## src/rtl/fetch_decode_stage_pkg.sv

```systemverilog
// Shared definitions for the fetch/decode stage: opcode values, instruction
// field bit positions, the fetch state encoding and an immediate helper.
package fetch_decode_stage_pkg;

  // Opcodes
  localparam logic [4:0] OP_RTYPE = 5'b00000;
  localparam logic [4:0] OP_J     = 5'b00001;
  localparam logic [4:0] OP_BNE   = 5'b00010;
  localparam logic [4:0] OP_JAL   = 5'b00011;
  localparam logic [4:0] OP_JR    = 5'b00100;
  localparam logic [4:0] OP_ADDI  = 5'b00101;
  localparam logic [4:0] OP_BLT   = 5'b00110;
  localparam logic [4:0] OP_SW    = 5'b00111;
  localparam logic [4:0] OP_LW    = 5'b01000;
  localparam logic [4:0] OP_SETX  = 5'b10101;
  localparam logic [4:0] OP_BEX   = 5'b10110;

  // Instruction field bit positions
  localparam int unsigned OPCODE_MSB = 31;
  localparam int unsigned OPCODE_LSB = 27;
  localparam int unsigned RD_MSB     = 26;
  localparam int unsigned RD_LSB     = 22;
  localparam int unsigned RS_MSB     = 21;
  localparam int unsigned RS_LSB     = 17;
  localparam int unsigned RT_MSB     = 16;
  localparam int unsigned RT_LSB     = 12;
  localparam int unsigned SHAMT_MSB  = 11;
  localparam int unsigned SHAMT_LSB  = 7;
  localparam int unsigned ALUOP_MSB  = 6;
  localparam int unsigned ALUOP_LSB  = 2;
  localparam int unsigned IMM_MSB    = 16;
  localparam int unsigned TARGET_MSB = 26;

  typedef enum logic [1:0] {
    StFetch = 2'd0,
    StWait  = 2'd1,
    StExec  = 2'd2
  } fetch_state_e;

  function automatic logic [31:0] sext_imm(input logic [IMM_MSB:0] imm);
    return {{(31 - IMM_MSB){imm[IMM_MSB]}}, imm};
  endfunction

endpackage

```

## src/rtl/fetch_decode_stage_next_pc_calc.sv

```systemverilog
// Next-PC selection for the fetch/decode stage. Purely combinational.
// Ports:
//   i_pc            current PC
//   i_opcode        decoded opcode
//   i_imm_sext      sign-extended immediate (branch offset)
//   i_target        jump target field
//   i_is_not_equal  bne condition
//   i_is_less_than  blt condition
//   i_jr_target     register value for jr
//   i_r30_nonzero   bex condition
//   o_next_pc       PC to load when the current instruction retires
module fetch_decode_stage_next_pc_calc
  import fetch_decode_stage_pkg::*;
#(
  parameter int unsigned PC_WIDTH = 12
) (
  input  logic [PC_WIDTH-1:0] i_pc,
  input  logic [4:0]          i_opcode,
  input  logic [31:0]         i_imm_sext,
  input  logic [26:0]         i_target,
  input  logic                i_is_not_equal,
  input  logic                i_is_less_than,
  input  logic [31:0]         i_jr_target,
  input  logic                i_r30_nonzero,
  output logic [PC_WIDTH-1:0] o_next_pc
);

  // Offsets are added at 32 bits and truncated, so negative offsets wrap.
  logic [31:0] w_seq;
  logic [31:0] w_branch;

  assign w_seq    = 32'(i_pc) + 32'd1;
  assign w_branch = w_seq + i_imm_sext;

  // First match wins; untaken conditionals fall through to pc+1.
  always_comb begin
    o_next_pc = w_seq[PC_WIDTH-1:0];
    if (i_opcode == OP_BNE && i_is_not_equal) begin
      o_next_pc = w_branch[PC_WIDTH-1:0];
    end else if (i_opcode == OP_BLT && i_is_less_than) begin
      o_next_pc = w_branch[PC_WIDTH-1:0];
    end else if (i_opcode == OP_J || i_opcode == OP_JAL) begin
      o_next_pc = i_target[PC_WIDTH-1:0];
    end else if (i_opcode == OP_JR) begin
      o_next_pc = i_jr_target[PC_WIDTH-1:0];
    end else if (i_opcode == OP_BEX && i_r30_nonzero) begin
      o_next_pc = i_target[PC_WIDTH-1:0];
    end
  end

  logic unused_bits;
  assign unused_bits = ^{w_seq[31:PC_WIDTH], w_branch[31:PC_WIDTH],
                         i_jr_target[31:PC_WIDTH], i_target[26:PC_WIDTH]};

endmodule

```

## src/rtl/fetch_decode_stage.sv

```systemverilog
// Instruction fetch and field decode stage. Owns the PC and instruction
// register, sequences FETCH -> WAIT -> EXEC against a 1-cycle synchronous
// instruction memory, and presents decoded fields during EXEC.
// Ports:
//   i_clock, i_reset        clock, asynchronous active-low reset
//   o_imem_addr / i_imem_q  instruction memory address / read data
//   i_stall                 hold the instruction in EXEC
//   i_is_not_equal, i_is_less_than, i_jr_target, i_r30_nonzero
//                           control-flow inputs, sampled in EXEC
//   o_insn_valid            decoded fields valid (EXEC only)
//   o_opcode .. o_target    instruction fields
//   o_pc_plus1              pc+1, link value for jal
module fetch_decode_stage
  import fetch_decode_stage_pkg::*;
#(
  parameter int unsigned         PC_WIDTH = 12,
  parameter logic [PC_WIDTH-1:0] RESET_PC = '0
) (
  input  logic                i_clock,
  input  logic                i_reset,
  output logic [PC_WIDTH-1:0] o_imem_addr,
  input  logic [31:0]         i_imem_q,
  input  logic                i_stall,
  input  logic                i_is_not_equal,
  input  logic                i_is_less_than,
  input  logic [31:0]         i_jr_target,
  input  logic                i_r30_nonzero,
  output logic                o_insn_valid,
  output logic [4:0]          o_opcode,
  output logic [4:0]          o_rd,
  output logic [4:0]          o_rs,
  output logic [4:0]          o_rt,
  output logic [4:0]          o_shamt,
  output logic [4:0]          o_alu_opcode,
  output logic [31:0]         o_imm_sext,
  output logic [26:0]         o_target,
  output logic [PC_WIDTH-1:0] o_pc_plus1
);

  fetch_state_e        r_state;
  logic [PC_WIDTH-1:0] r_pc;
  logic [31:0]         r_ir;
  logic                r_insn_valid;
  logic [PC_WIDTH-1:0] w_next_pc;

  always_ff @(posedge i_clock or negedge i_reset) begin
    if (!i_reset) begin
      r_state      <= StFetch;
      r_pc         <= RESET_PC;
      r_ir         <= '0;
      r_insn_valid <= 1'b0;
    end else begin
      unique case (r_state)
        StFetch: r_state <= StWait;
        StWait: begin
          r_ir         <= i_imem_q;
          r_insn_valid <= 1'b1;
          r_state      <= StExec;
        end
        StExec: begin
          // Stall only matters here; the PC moves on the edge stall drops.
          if (!i_stall) begin
            r_pc         <= w_next_pc;
            r_insn_valid <= 1'b0;
            r_state      <= StFetch;
          end
        end
        default: r_state <= StFetch;
      endcase
    end
  end

  fetch_decode_stage_next_pc_calc #(
    .PC_WIDTH(PC_WIDTH)
  ) u_next_pc_calc (
    .i_pc           (r_pc),
    .i_opcode       (o_opcode),
    .i_imm_sext     (o_imm_sext),
    .i_target       (o_target),
    .i_is_not_equal (i_is_not_equal),
    .i_is_less_than (i_is_less_than),
    .i_jr_target    (i_jr_target),
    .i_r30_nonzero  (i_r30_nonzero),
    .o_next_pc      (w_next_pc)
  );

  assign o_imem_addr  = r_pc;
  assign o_pc_plus1   = r_pc + PC_WIDTH'(1);
  assign o_insn_valid = r_insn_valid;
  assign o_opcode     = r_ir[OPCODE_MSB:OPCODE_LSB];
  assign o_rd         = r_ir[RD_MSB:RD_LSB];
  assign o_rs         = r_ir[RS_MSB:RS_LSB];
  assign o_rt         = r_ir[RT_MSB:RT_LSB];
  assign o_shamt      = r_ir[SHAMT_MSB:SHAMT_LSB];
  assign o_alu_opcode = r_ir[ALUOP_MSB:ALUOP_LSB];
  assign o_imm_sext   = sext_imm(r_ir[IMM_MSB:0]);
  assign o_target     = r_ir[TARGET_MSB:0];

endmodule

```

## config.mk

```make
export PLATFORM = asap7
export DESIGN_NAME = fetch_decode_stage
export DESIGN_NICKNAME = d
export VERILOG_FILES = /design/src/rtl/fetch_decode_stage_pkg.sv /design/src/rtl/fetch_decode_stage_next_pc_calc.sv /design/src/rtl/fetch_decode_stage.sv
export SDC_FILE = /design/constraint.sdc
export NUM_CORES = 1
export LEC_CHECK = 0
export BUFFER_PORTS_ARGS = -buffer_cell BUFx2_ASAP7_75t_R
export CORE_UTILIZATION = 52
export CORNER = BC
export DETAILED_ROUTE_END_ITERATION = 8
export GPL_ROUTABILITY_DRIVEN = 0
export PLACE_DENSITY = 0.83
export SLEW_MARGIN = 20
export SYNTH_ARGS = -nofsm -noshare
export SYNTH_HDL_FRONTEND = slang
export SYNTH_HIERARCHICAL = 1
export SYNTH_MINIMUM_KEEP_SIZE = 0
export SYNTH_SLANG_ARGS = --single-unit
```

## constraint.sdc

```tcl
# times in ps, capacitances in fF
create_clock -name i_clock -period 390 [get_ports i_clock]
set_input_delay 117 -clock i_clock [delete_from_list [all_inputs] [get_ports i_clock]]
set_output_delay 117 -clock i_clock [all_outputs]
set_load 5 [all_outputs]
```

======== After elaboration in Yosys (flattened, before gate mapping) ========
Cells that the tools add are included.
W data, S select, Z words.
storage, ports and cells
  bits of input ports ..................... 70
  register bits ........................... 47
  output and inout port bits .............. 114
  logic and storage cells ................. 34
cells by class
  add/subtract/negate cells ............... 3
  mux-type cells .......................... 9
  bitwise operators ....................... 1
  reduce and logical (&&, ||, !) cells .... 8
  equal/unequal tests ..................... 9
operators with widths
  cell                     count
  $mux W12                 5
  $add A12 B1 Y12 const B  2
  $add A12 B12 Y12         1
  $eq A5 B2 Y1 const B     2
  $eq A5 B3 Y1 const B     2
  $pmux W2 S3              1
  $eq A5 B1 Y1 const B     1
  $eq A5 B5 Y1 const B     1
  $reduce_and A2 Y1        2
  $logic_and A1 B1 Y1      3
  $eq A2 B1 Y1 const B     1
  $eq A2 B2 Y1 const B     1
  $logic_not A2 Y1         1
  $mux W2                  1
  $ne A2 B2 Y1 const B     1
  $pmux W1 S2              1
  $reduce_bool A2 Y1       1
  $logic_or A1 B1 Y1       1
  $mux W1                  1
  $not A1 Y1               1

======== Logic depth before layout (Yosys ltp) ========
Gate-level depths: netlist (run 1).
  depth after elaboration ................. 7
  depth in mapped cells ................... 14

======== Cells and area by module ========
The synthesis (run 1) kept the hierarchy.
modules (own cells, without submodules)
  module                           seq. area each (um^2)  instances  cells each  area each (um^2)
  fetch_decode_stage               17.817                 1          286         36.814
  fetch_decode_stage_next_pc_calc  0.000                  1          240         27.556

======== Least setup slack after synthesis (run 1) ========
Ideal clock, no wire load.
  path type ............................... register -> register
  start point ............................. reg r_pc[0], in the netlist o_imem_addr[0]
  end point ............................... reg r_pc[10], in the netlist o_imem_addr[10]
  cell stages (with the launch flop) ...... 14
  data arrival time ....................... 385.9 ps
  data required time ...................... 384.6 ps
  library setup time ...................... 5.4 ps
  slack ................................... -1.4 ps
  period minus slack after synthesis ...... 391.4 ps
  path buffers ............................ 1
  path through ............................ DFFASRHQNx1 INVx1 BUFx6f XNOR2x2 FAx1 OR2x2 MAJx2 OA211x2 AO222x2 AND4x2 OR4x1 OA211x2 OR4x1 OA21x2
on the way
  word-level cells in the longest chain between the ends .. 6
RTL lines
  what                                                                      RTL line                               source
  from (decl)                                                               fetch_decode_stage.sv:41               logic [PC_WIDTH-1:0] r_pc;
  from (signal assigned)                                                    fetch_decode_stage.sv:63               r_pc <= w_next_pc;
  $add A12 B1 Y12 (*)                                                       fetch_decode_stage_next_pc_calc.sv:32  assign w_seq = 32'(i_pc) + 32'd1;
  parallel branches: the longest is 4 deep, another holds $add A12 B12 Y12  --
  $mux W12 (*)                                                              fetch_decode_stage_next_pc_calc.sv:38  if (i_opcode == OP_BNE && i_is_not_equal) begin
  named net w_next_pc[10]                                                   fetch_decode_stage.sv:44               logic [PC_WIDTH-1:0] w_next_pc;
Mark *: on every way through the listed nets, which the timed path passes.
A chain may end at the register's enable or synchronous reset.

======== Worst setup path in the final report (run 1) ========
Ends and elaborated chain as after synthesis.

==> insert_results.sql, run 1 <==
INSERT INTO impl_metrics (metric_group, metric, value, unit) VALUES
('outcome', 'run_status', 'finished, final reports clean', ''),
('yosys', 'syn-cell-area', '64.4', 'um2'),
('yosys', 'post_synth_and_or_nand_nor_area_fraction', '20.7', '%'),
('layout', 'layout_cells_excl_fill', '741', ''),
('critical_path', 'worstPathBufferInverterCount', '2', ''),
('yosys', 'synthesized_area_fraction_occupied_by_xor_and_xnor_cells', '10.6', '%'),
('critical_path', 'critical-path-max-stage-delay', '57', 'ps'),
('yosys', 'synth_largest_area_cell', 'DFFASRHQNx1_ASAP7_75t_R', ''),
('placed_design', 'post-place-ws', '41.6', 'ps'),
('clock_tree', 'tritoncts', 'built', ''),
('route', 'detailroute.via_count', '5323', ''),
('clock_tree', 'post_cts.resized_instances', '0', ''),
('placed_design', 'placed_cells', '733', ''),
('yosys', 'distinct_cell_type_count_of_the_synthesized_netlist', '47', ''),
('flow_run', 'drv.max_cap_violation_count', '0', ''),
('critical_path', 'ff_to_ff_path_depth', '11', ''),
('worst_hold_path', 'min-delay-path-class', 'register to register', ''),
('timing', 'final_max_slew_viol_count', '0', ''),
('timing', 'max_clock_freq', '2800', 'MHz'),
('yosys', 'synth_compound_area_share', '25.1', '%'),
('layout', 'area_growth', '17.0', '%'),
('die', 'io_pins', '184', ''),
('die', 'die_area', '172', 'um2'),
('critical_path', 'critical_path_cell_sequence', 'INVx2 -> BUFx3 -> AND5x2 -> AND5x2 -> XNOR2x1 -> OA221x2 -> AO22x2 -> OR4x1 -> OA211x2 -> OR4x1 -> OA21x2', ''),
('grt', 'grt_overflow', '0', ''),
('yosys', 'synthesis_stage_register_bit_count', '47', ''),
('timing', 'setup-violations-final', '0', ''),
('yosys', 'yosys_most_used_dff', 'DFFASRHQNx1_ASAP7_75t_R', ''),
('timing', 'final.period_utilization', '91.7', '%'),
('worst_hold_path', 'holdPathStages', '1', ''),
('yosys', 'synthArstFlopShare', '100', '%'),
('yosys', 'leading_cell_type_by_number_of_instances_after_synthesis', 'BUFx2_ASAP7_75t_R', ''),
('power_and_ir_drop', 'power.density', '34900', 'nW/um2'),
('yosys', 'synth.area.top_cells', 'DFFASRHQNx1_ASAP7_75t_R 28%, BUFx2_ASAP7_75t_R 9.6%, AO21x1_ASAP7_75t_R 8.0%, XNOR2x2_ASAP7_75t_R 6.2%, AND3x1_ASAP7_75t_R 5.6%', ''),
('placed_design', 'numPortBuffers', '163', ''),
('clock_tree', 'hold_buf_count_cts', '0', ''),
('layout', 'post_route_cells_drive_above_1_share', '45.5', '%'),
('grt', 'grt_usage', '10.6', '%'),
('layout', 'number_of_fill_cells', '620', ''),
('route', 'dr_wl_m4', '176', 'um'),
('layout', 'finish.net_count', '731', ''),
('timing', 'unrepaired_setup_endpoints_after_global_routing', 'false', ''),
('route', 'drt-wirelength-per-cell', '2.08', 'um'),
('route', 'remaining_antenna_violation_count', '0', ''),
('clock_tree', 'clkTransAtPathRegs', '21', 'ps'),
('clock_tree', 'number_of_levels_the_h_tree_was_split_into', '2', ''),
('timing', 'finalSetupTns', '0', 'ps'),
('yosys', 'post_synth_inst_count', '526', ''),
('clock_tree', 'total_cts_buffers', '5', ''),
('layout', 'n_antenna_cell', '0', ''),
('yosys', 'seq_total_area_yosys', '27.7', '%'),
('critical_path', 'required', '430', 'ps'),
('die', 'floorplan.initialDensity', '53.8', '%'),
('yosys', 'syn_area_per_cell', '0.122', 'um2'),
('grt', 'grt_start_max_net_pins', '48', ''),
('critical_path', 'max_fanout_on_critical_path', '13', ''),
('clock_tree', 'post-cts-setup-buffer-count', '0', ''),
('clock_tree', 'cts.sink_count', '47', ''),
('timing', 'slew_headroom', '50.4', '%'),
('yosys', 'synth_largest_type_area_fraction', '27.7', '%'),
('yosys', 'synthTopCellsByCount', '85 x BUFx2_ASAP7_75t_R, 62 x INVx1_ASAP7_75t_R, 59 x AO21x1_ASAP7_75t_R', ''),
('power_and_ir_drop', 'irDropWorstVdd', '11.9', 'mV'),
('route', 'route.layer.m2.wl', '495', 'um'),
('route', 'detail_route.drc_violations', '0', ''),
('yosys', 'yosys_warnings', '33', ''),
('yosys', 'area_share_of_fa_ha_maj_cells_after_synthesis', '0.725', '%'),
('critical_path', 'critical_path.top_delay_family', 'simple AND/OR/NAND/NOR gates', ''),
('grt', 'grt_first_pass_wirelength', '2450', 'um'),
('clock_tree', 'clk_latency', '45', 'ps'),
('timing', 'fin_hold_ws', '38.6', 'ps'),
('timing', 'worst_slew_pin_slew', '159', 'ps');
## layout make-up
type | count | area (um2) | share of cell area, %
multi-input combinational | 324 | 36.7 | 48.8
sequential | 47 | 17.8 | 23.7
timing repair buffer | 172 | 12.7 | 16.8
inverter | 63 | 2.78 | 3.70
tap | 80 | 2.33 | 3.10
tie | 47 | 2.06 | 2.73
clock buffer | 6 | 0.744 | 0.987
clock inverter | 2 | 0.175 | 0.232
## final timing paths
path,start,endpoint,slack (ps)
hold / removal,o_insn_valid$_DFFE_PN0P_,o_insn_valid$_DFFE_PN0P_,39
min in group asynchronous,i_reset,r_ir[23]$_DFFE_PN0P_,96
max in group asynchronous,i_reset,o_imem_addr[5]$_DFFE_PN0P_,255
setup reg to reg,o_imem_addr[0]$_DFFE_PN0P_,o_imem_addr[10]$_DFFE_PN0P_,32
setup / recovery,o_imem_addr[0]$_DFFE_PN0P_,o_imem_addr[10]$_DFFE_PN0P_,32
hold reg to reg,o_insn_valid$_DFFE_PN0P_,o_insn_valid$_DFFE_PN0P_,39
## through the flow
step	util, %	cell area, um2
detailed placement	62.2	74.4
CTS	63.0	75.3
finish	63.0	75.3
global placement	62.2	74.4
floorplan	-	66.4
global route	63.0	75.3
## placed cells by master (no fill, tap or decap), drive strengths merged, types with 3 or more instances in the layout
| master | count |
|---|---|
| AOI211 | 5 |
| AND3 | 42 |
| OR2 | 9 |
| INV | 65 |
| OR3 | 10 |
| BUF | 178 |
| NOR2 | 8 |
| OA211 | 12 |
| AOI21 | 7 |
| TIEHI | 47 |
| OAI21 | 5 |
| AO221 | 8 |
| XNOR2 | 30 |
| OR4 | 19 |
| AND5 | 6 |
| OAI22 | 3 |
| DFFASRHQN | 47 |
| AO22 | 7 |
| NAND2 | 12 |
| AND2 | 15 |
| OA21 | 26 |
| AO31 | 3 |
| XOR2 | 12 |
| AND4 | 11 |
| AO21 | 59 |
## state kept, by name, summed over array words and instances (netlist names)
register,flops
r_state,2
o_insn_valid,1
o_imem_addr,12
r_ir,32
## where the power goes
| part | switching, W | internal [W] | total, W |
|---|---|---|---|
| sequential | 0.0000444 | 0.000314 | 0.000358 |
| clock | 0.0000633 | 0.0000517 | 0.000115 |
| combinational | 0.00120 | 0.000955 | 0.00215 |
## cell families after synthesis
logic type      count (synthesis)
other cells                     1
xor+xnor                       42
simple gates                  136
fa+ha+maj                       3
compound gates                143
flops                          47
buf+inv                       154
## metal layers
metal	vias to the layer above	GRT usage, %
M1	1977	-
M2	2788	21.2
M3	438	21.8
M4	120	4.02
M5	0	4.52
M6	0	0
M7	-	0
No activity file was read; power rests on OpenSTA's default activity.
==> inputs of run 2 (changes only) <==
--- a/config.mk
+++ b/config.mk
@@ -6,12 +6,12 @@
 export NUM_CORES = 1
 export LEC_CHECK = 0
 export BUFFER_PORTS_ARGS = -buffer_cell BUFx2_ASAP7_75t_R
-export CORE_UTILIZATION = 52
+export CORE_UTILIZATION = 41
 export CORNER = BC
 export DETAILED_ROUTE_END_ITERATION = 8
 export GPL_ROUTABILITY_DRIVEN = 0
-export PLACE_DENSITY = 0.83
-export SLEW_MARGIN = 20
+export PLACE_DENSITY = 0.69
+export SLEW_MARGIN = 15
 export SYNTH_ARGS = -nofsm -noshare
 export SYNTH_HDL_FRONTEND = slang
 export SYNTH_HIERARCHICAL = 1
==> insert_results.sql, run 2 (synthesis results as in run 1) <==
INSERT INTO impl_metrics (metric_group, metric, value, unit) VALUES
('die', 'die_area', '211', 'um2'),
('route', 'dr_wl_m4', '190', 'um'),
('power_and_ir_drop', 'power.density', '34600', 'nW/um2'),
('layout', 'final_design_area_no_fill', '75.7', 'um2'),
('critical_path', 'worstSetupEndpointType', 'register', ''),
('timing', 'worst_slew_pin_slew', '162', 'ps'),
('critical_path', 'data_arrival_time_of_the_critical_path', '396', 'ps'),
('route', 'top_layer_used', 'M5', ''),
('grt', 'grt_usage', '8.82', '%'),
('timing', 'slew_headroom', '49.3', '%'),
('layout', 'number_of_fill_cells', '800', ''),
('grt', 'vias_in_the_first_global_route', '4849', ''),
('route', 'drt-wirelength-per-cell', '2.08', 'um'),
('placed_design', 'placed_cells', '746', ''),
('clock_tree', 'hold_buf_count_cts', '0', ''),
('critical_path', 'critical_path_cell_sequence', 'INVx2 -> XNOR2x2 -> FAx1 -> OR2x2 -> MAJx2 -> OA211x2 -> AO222x2 -> AND4x2 -> OR4x1 -> OA211x2 -> OR4x1 -> OA21x2', ''),
('route', 'route.layer.m2.wl', '584', 'um'),
('power_and_ir_drop', 'cell_internal_power_dissipation', '0.00132', 'W'),
('outcome', 'run_status', 'finished, final reports clean', ''),
('layout', 'commonest_cells_after_routing_fill_and_taps_aside', '164 x BUFx2_ASAP7_75t_R, 61 x INVx1_ASAP7_75t_R, 59 x AO21x1_ASAP7_75t_R', ''),
('route', 'drt-vias-per-instance', '6.96', ''),
('grt', 'grt_overflow', '0', ''),
('timing', 'post-route-min-period', '354', 'ps'),
('layout', 'finish.net_count', '732', ''),
('timing', 'max_clock_freq', '2830', 'MHz'),
('layout', 'largest-register', 'r_ir', ''),
('route', 'dr.first_iter.drc_count', '108', ''),
('clock_tree', 'clk_latency', '44', 'ps'),
('timing', 'finalSetupTns', '0', 'ps'),
('power_and_ir_drop', 'power_leakage', '41.0', 'nW'),
('layout', 'final-seq-area', '17.8', 'um2'),
('die', 'io_pins', '184', ''),
('layout', 'final_common_cell', 'BUFx2_ASAP7_75t_R', ''),
('route', 'remaining_antenna_violation_count', '0', ''),
('route', 'route.m3.wl', '742', 'um'),
('clock_tree', 'clockRootBuffer', 'BUFx4_ASAP7_75t_R', ''),
('placed_design', 'numPortBuffers', '163', ''),
('die', 'floorplan.initialDensity', '41.5', '%'),
('clock_tree', 'post_cts.resized_instances', '0', ''),
('layout', 'layout_cells_excl_fill', '754', ''),
('clock_tree', 'cts.sink_count', '47', ''),
('grt', 'grt_start_max_net_pins', '48', ''),
('placed_design', 'post-place-ws', '40.1', 'ps'),
('clock_tree', 'number_of_levels_the_h_tree_was_split_into', '2', ''),
('power_and_ir_drop', 'irDropWorstVdd', '6.32', 'mV'),
('placed_design', 'post_dp_cell_area', '74.8', 'um2'),
('timing', 'worst_setup_margin', '36.2', 'ps'),
('power_and_ir_drop', 'switching_share', '49.5', '%'),
('grt', 'grt_first_pass_wirelength', '2430', 'um'),
('power_and_ir_drop', 'netSwitchingPower', '0.00130', 'W'),
('layout', 'post_route_cells_drive_above_1_share', '45.6', '%'),
('die', 'die_width', '14.5', 'um'),
('clock_tree', 'total_cts_buffers', '5', ''),
('clock_tree', 'cts.path.max_buffers', '2', ''),
('clock_tree', 'clkTransAtPathRegs', '20', 'ps'),
('timing', 'unrepaired_setup_endpoints_after_global_routing', 'false', ''),
('power_and_ir_drop', 'power_share_of_the_sequential_group', '13.7', '%'),
('route', 'detail_route.drc_violations', '0', ''),
('clock_tree', 'tritoncts', 'built', ''),
('critical_path', 'cp_slowest_cell', 'DFFASRHQNx1_ASAP7_75t_R', ''),
('placed_design', 'dpl.hpwl', '1210', 'um'),
('clock_tree', 'post-cts-setup-buffer-count', '0', ''),
('layout', 'multi_input_comb_area', '36.7', 'um2'),
('route', 'detail_route.first_pass.iterations', '4', ''),
('critical_path', 'critical-path-max-stage-delay', '56', 'ps'),
('timing', 'setup-violations-final', '0', ''),
('layout', 'n_antenna_cell', '0', ''),
('worst_hold_path', 'min-delay-path-class', 'register to register', ''),
('flow_run', 'drv.max_cap_violation_count', '0', ''),
('layout', 'area_growth', '17.6', '%'),
('timing', 'timing.final.hold_violations', '0', ''),
('critical_path', 'worstSetupPathType', 'register to register', ''),
('die', 'placeableCoreArea', '155', 'um2'),
('layout', 'largest_reg_flops', '32', ''),
('timing', 'final_max_slew_viol_count', '0', ''),
('power_and_ir_drop', 'power_share_of_the_combinational_group', '82.0', '%'),
('timing', 'finalClockSkew', '2.96', 'ps'),
('timing', 'final.period_utilization', '90.7', '%'),
('die', 'placementRows', '46', ''),
('critical_path', 'max_fanout_on_critical_path', '6', ''),
('critical_path', 'required', '432', 'ps'),
('route', 'detailroute.via_count', '5246', ''),
('critical_path', 'cp-start-kind', 'register', ''),
('die', 'die_y', '14.5', 'um'),
('route', 'wl', '1570', 'um'),
('power_and_ir_drop', 'clock_power_share', '4.3', '%');
[run 2: cell types whose count changed in the layout (fill, tap and decap cells not counted)]
| cell | before | now |
|---|---|---|
| BUFx2_ASAP7_75t_R | 163 | 164 |
| BUFx3_ASAP7_75t_R | 9 | 10 |
| INVx3_ASAP7_75t_R | 1 | 0 |
| INVx4_ASAP7_75t_R | 0 | 1 |
| INVx5_ASAP7_75t_R | 1 | 0 |
[run 2: worst max-delay path, delay by kind of cell, from the launching register on]
family | cells | cell delay [ps]
xor+xnor | 1 | 29
simple gates | 4 | 93
buf+inv | 1 | 20
flops | 1 | 56
compound gates | 4 | 105
fa+ha+maj | 2 | 46
[run 2: final cells by class]
class | instances | area share [%]
multi-input cells | 324 | 48.5
flip-flops and latches | 47 | 23.5
repair buffers | 173 | 16.8
inverters | 63 | 3.68
well taps | 92 | 3.54
tie cells | 47 | 2.71
clock buffers | 7 | 1.08
clock inverters | 1 | 0.116
[run 2: routing by layer]
layer	GRT usage, %	vias to the layer above
M1	-	1978
M2	19.1	2823
M4	4.51	72
M3	17.4	373
M6	0	0
M5	2.08	0
M7	0	-
[run 2: path summary, 6_finish.rpt]
kind	slack, ps	to	startpoint	cells after the start
worst max register to register	36	o_imem_addr[10]$_DFFE_PN0P_	o_imem_addr[0]$_DFFE_PN0P_	12
min in group asynchronous	96	r_ir[14]$_DFFE_PN0P_	i_reset	1
worst min-delay path	39	o_insn_valid$_DFFE_PN0P_	o_insn_valid$_DFFE_PN0P_	1
worst max-delay path	36	o_imem_addr[10]$_DFFE_PN0P_	o_imem_addr[0]$_DFFE_PN0P_	12
max in group asynchronous	255	o_imem_addr[11]$_DFFE_PN0P_	i_reset	1
worst min register to register	39	o_insn_valid$_DFFE_PN0P_	o_insn_valid$_DFFE_PN0P_	1
[run 2: per-stage QoR]
stage	total power [W]	hold WS [ps]	utilization (%)
after floorplan	0.00225	37.1	-
after global placement	0.00249	38.4	48.3
after detailed placement	0.00251	38.8	48.3
after CTS	0.00262	38.9	48.9
after global routing	0.00270	40.8	48.9
final	0.00262	39.0	48.9
[run 2: power groups by stage]
stage               sequential (W)  combinational, W  clock (W)
floorplan                 0.000363           0.00189          0
global placement          0.000362           0.00213          0
detailed placement        0.000364           0.00214          0
CTS                       0.000358           0.00215   0.000115
global route              0.000363           0.00222   0.000120
finish                    0.000358           0.00215   0.000114
==> inputs of run 3 (changes only) <==
--- a/config.mk
+++ b/config.mk
@@ -6,11 +6,13 @@
 export NUM_CORES = 1
 export LEC_CHECK = 0
 export BUFFER_PORTS_ARGS = -buffer_cell BUFx2_ASAP7_75t_R
-export CORE_UTILIZATION = 41
+export CELL_PAD_IN_SITES_DETAIL_PLACEMENT = 0
+export CELL_PAD_IN_SITES_GLOBAL_PLACEMENT = 1
+export CORE_UTILIZATION = 39
 export CORNER = BC
 export DETAILED_ROUTE_END_ITERATION = 8
 export GPL_ROUTABILITY_DRIVEN = 0
-export PLACE_DENSITY = 0.69
+export PLACE_DENSITY_LB_ADDON = 0.1
 export SLEW_MARGIN = 15
 export SYNTH_ARGS = -nofsm -noshare
 export SYNTH_HDL_FRONTEND = slang
==> insert_results.sql, run 3 (synthesis results as in run 1) <==
INSERT INTO impl_metrics (metric_group, metric, value, unit) VALUES
('outcome', 'run_status', 'finished, final reports clean', ''),
('layout', 'number_of_fill_cells', '906', ''),
('timing', 'final.period_utilization', '93.3', '%'),
('timing', 'finalClockSkew', '2.90', 'ps'),
('critical_path', 'r2r-end', 'o_imem_addr[10]$_DFFE_PN0P_', ''),
('power_and_ir_drop', 'power.density', '34300', 'nW/um2'),
('clock_tree', 'clkTransAtPathRegs', '23', 'ps'),
('route', 'remaining_antenna_violation_count', '0', ''),
('die', 'io_pins', '184', ''),
('worst_hold_path', 'whs_endpoint', 'o_insn_valid$_DFFE_PN0P_', ''),
('route', 'detail_route.first_pass.iterations', '3', ''),
('clock_tree', 'post-cts-setup-buffer-count', '0', ''),
('grt', 'grt_first_pass_wirelength', '2520', 'um'),
('placed_design', 'placed_cells', '746', ''),
('critical_path', 'required', '433', 'ps'),
('timing', 'final_max_slew_viol_count', '0', ''),
('clock_tree', 'number_of_levels_the_h_tree_was_split_into', '2', ''),
('worst_hold_path', 'holdPathStages', '1', ''),
('layout', 'multi_input_comb_area', '36.7', 'um2'),
('route', 'drt-wirelength-per-cell', '2.14', 'um'),
('critical_path', 'worstSetupEndpointType', 'register', ''),
('layout', 'commonest_cells_after_routing_fill_and_taps_aside', '163 x BUFx2_ASAP7_75t_R, 61 x INVx1_ASAP7_75t_R, 59 x AO21x1_ASAP7_75t_R', ''),
('critical_path', 'data_arrival_time_of_the_critical_path', '407', 'ps'),
('power_and_ir_drop', 'power_leakage', '40.7', 'nW'),
('die', 'floorplan.initialDensity', '39.6', '%'),
('die', 'die_width', '14.8', 'um'),
('clock_tree', 'tritoncts', 'built', ''),
('layout', 'largest_reg_flops', '32', ''),
('timing', 'post-route-min-period', '364', 'ps'),
('layout', 'final_common_cell', 'BUFx2_ASAP7_75t_R', ''),
('clock_tree', 'clk_latency', '45', 'ps'),
('critical_path', 'worstSetupPathType', 'register to register', ''),
('timing', 'worst_slew_pin_slew', '159', 'ps'),
('clock_tree', 'clockRootBuffer', 'BUFx4_ASAP7_75t_R', ''),
('critical_path', 'setup.reg_to_reg.worst_slack', '26', 'ps'),
('clock_tree', 'hold_buf_count_cts', '0', ''),
('worst_hold_path', 'min-delay-start', 'o_insn_valid$_DFFE_PN0P_', ''),
('timing', 'setup-violations-final', '0', ''),
('grt', 'vias_in_the_first_global_route', '4906', ''),
('grt', 'grt_usage', '8.75', '%'),
('die', 'placeableCoreArea', '162', 'um2'),
('timing', 'slew_headroom', '50.2', '%'),
('placed_design', 'dpl.hpwl', '1220', 'um'),
('clock_tree', 'cts.sink_count', '47', ''),
('critical_path', 'ff_to_ff_path_depth', '12', ''),
('die', 'die_y', '14.8', 'um'),
('power_and_ir_drop', 'irDropWorstVdd', '6.44', 'mV'),
('clock_tree', 'cts.path.max_buffers', '2', ''),
('placed_design', 'numPortBuffers', '163', ''),
('route', 'drt-vias-per-instance', '6.87', ''),
('layout', 'final-seq-area', '17.8', 'um2'),
('critical_path', 'cp-start-kind', 'register', ''),
('timing', 'max_clock_freq', '2750', 'MHz'),
('die', 'placementRows', '47', ''),
('critical_path', 'max_fanout_on_critical_path', '9', ''),
('die', 'die_area', '220', 'um2'),
('timing', 'timing.final.hold_violations', '0', ''),
('grt', 'grt_start_max_net_pins', '48', ''),
('clock_tree', 'total_cts_buffers', '5', ''),
('layout', 'largest-register', 'r_ir', ''),
('route', 'dr.first_iter.drc_count', '141', ''),
('timing', 'unrepaired_setup_endpoints_after_global_routing', 'false', ''),
('critical_path', 'crit-reg2reg-launch', 'o_imem_addr[0]$_DFFE_PN0P_', ''),
('layout', 'n_antenna_cell', '0', ''),
('flow_run', 'drv.max_cap_violation_count', '0', ''),
('worst_hold_path', 'min-delay-path-class', 'register to register', ''),
('layout', 'area_growth', '17.6', '%'),
('clock_tree', 'post_cts.resized_instances', '0', ''),
('route', 'wl', '1610', 'um'),
('timing', 'finalSetupTns', '0', 'ps'),
('layout', 'post_route_cells_drive_above_1_share', '45.5', '%'),
('route', 'detail_route.drc_violations', '0', ''),
('layout', 'finish.net_count', '730', ''),
('route', 'detailroute.via_count', '5183', ''),
('layout', 'layout_cells_excl_fill', '754', ''),
('grt', 'grt_overflow', '0', '');
[run 3: changes by cell type in the layout (fill, tap and decap cells not counted)]
cell                      change
BUFx3_ASAP7_75t_R             -2
INVx3_ASAP7_75t_R             +2
BUFx12_ASAP7_75t_R            -1
BUFx2_ASAP7_75t_R             -1
CKINVDCx6p67_ASAP7_75t_R      +1
INVx4_ASAP7_75t_R             -1
[run 3: metal layers]
metal | routed length, um | up-vias | track usage [%]
M6 | 0 | 0 | 0
M7 | 0 | - | 0
M2 | 620 | 2792 | 19.1
M5 | 83 | 0 | 3.23
M1 | - | 1975 | -
M4 | 168 | 85 | 4.16
M3 | 741 | 331 | 16.5
[run 3: critical path, stage by stage, from the launching register on]
cell and delay (ps):
DFFASRHQNx1_ASAP7_75t_R 58, INVx2_ASAP7_75t_R 24, XNOR2x2_ASAP7_75t_R 30, FAx1_ASAP7_75t_R 26
OR2x2_ASAP7_75t_R 25, MAJx2_ASAP7_75t_R 19, OA211x2_ASAP7_75t_R 30, AO222x2_ASAP7_75t_R 36
AND4x2_ASAP7_75t_R 18, OR4x1_ASAP7_75t_R 24, OA211x2_ASAP7_75t_R 26, OR4x1_ASAP7_75t_R 27
OA21x2_ASAP7_75t_R 14
[run 3: area by class of cell]
type	instances	area share, %
clock buffers	5	0.674
flip-flops and latches	47	23.5
multi-input cells	324	48.5
tie cells	47	2.72
inverters	63	3.68
repair buffers	171	16.6
clock inverters	3	0.655
well taps	94	3.62
[run 3: worst max path at each step]
stage               cells past startpoint                           to                        from  slack (ps)
floorplan                              13  o_imem_addr[10]$_DFFE_PN0P_  o_imem_addr[0]$_DFFE_PN0P_          13
global placement                       12  o_imem_addr[10]$_DFFE_PN0P_  o_imem_addr[0]$_DFFE_PN0P_          34
detailed placement                     12  o_imem_addr[10]$_DFFE_PN0P_  o_imem_addr[0]$_DFFE_PN0P_          32
CTS                                    12  o_imem_addr[10]$_DFFE_PN0P_  o_imem_addr[0]$_DFFE_PN0P_          27
global route                           12  o_imem_addr[10]$_DFFE_PN0P_  o_imem_addr[0]$_DFFE_PN0P_          19
finish                                 12  o_imem_addr[10]$_DFFE_PN0P_  o_imem_addr[0]$_DFFE_PN0P_          26
[run 3: where the power goes]
group	switching, W	leakage, nW	total [W]	internal (W)
Sequential	0.0000515	5.49	0.000365	0.000314
Combinational	0.00117	34.6	0.00213	0.000952
Clock	0.0000708	0.594	0.000108	0.0000372
[run 3: through the flow]
stage	hold slack, ps	util (%)	total power [W]	setup slack [ps]	instance area, um2
final	39.2	46.6	0.00260	26.2	75.7
after global placement	38.7	46.0	0.00249	34.2	74.7
after floorplan	37.1	-	0.00225	12.6	66.4
after CTS	39.2	46.6	0.00261	26.9	75.7
after global routing	40.5	46.6	0.00270	18.7	75.7
after detailed placement	38.9	46.0	0.00250	32.0	74.7
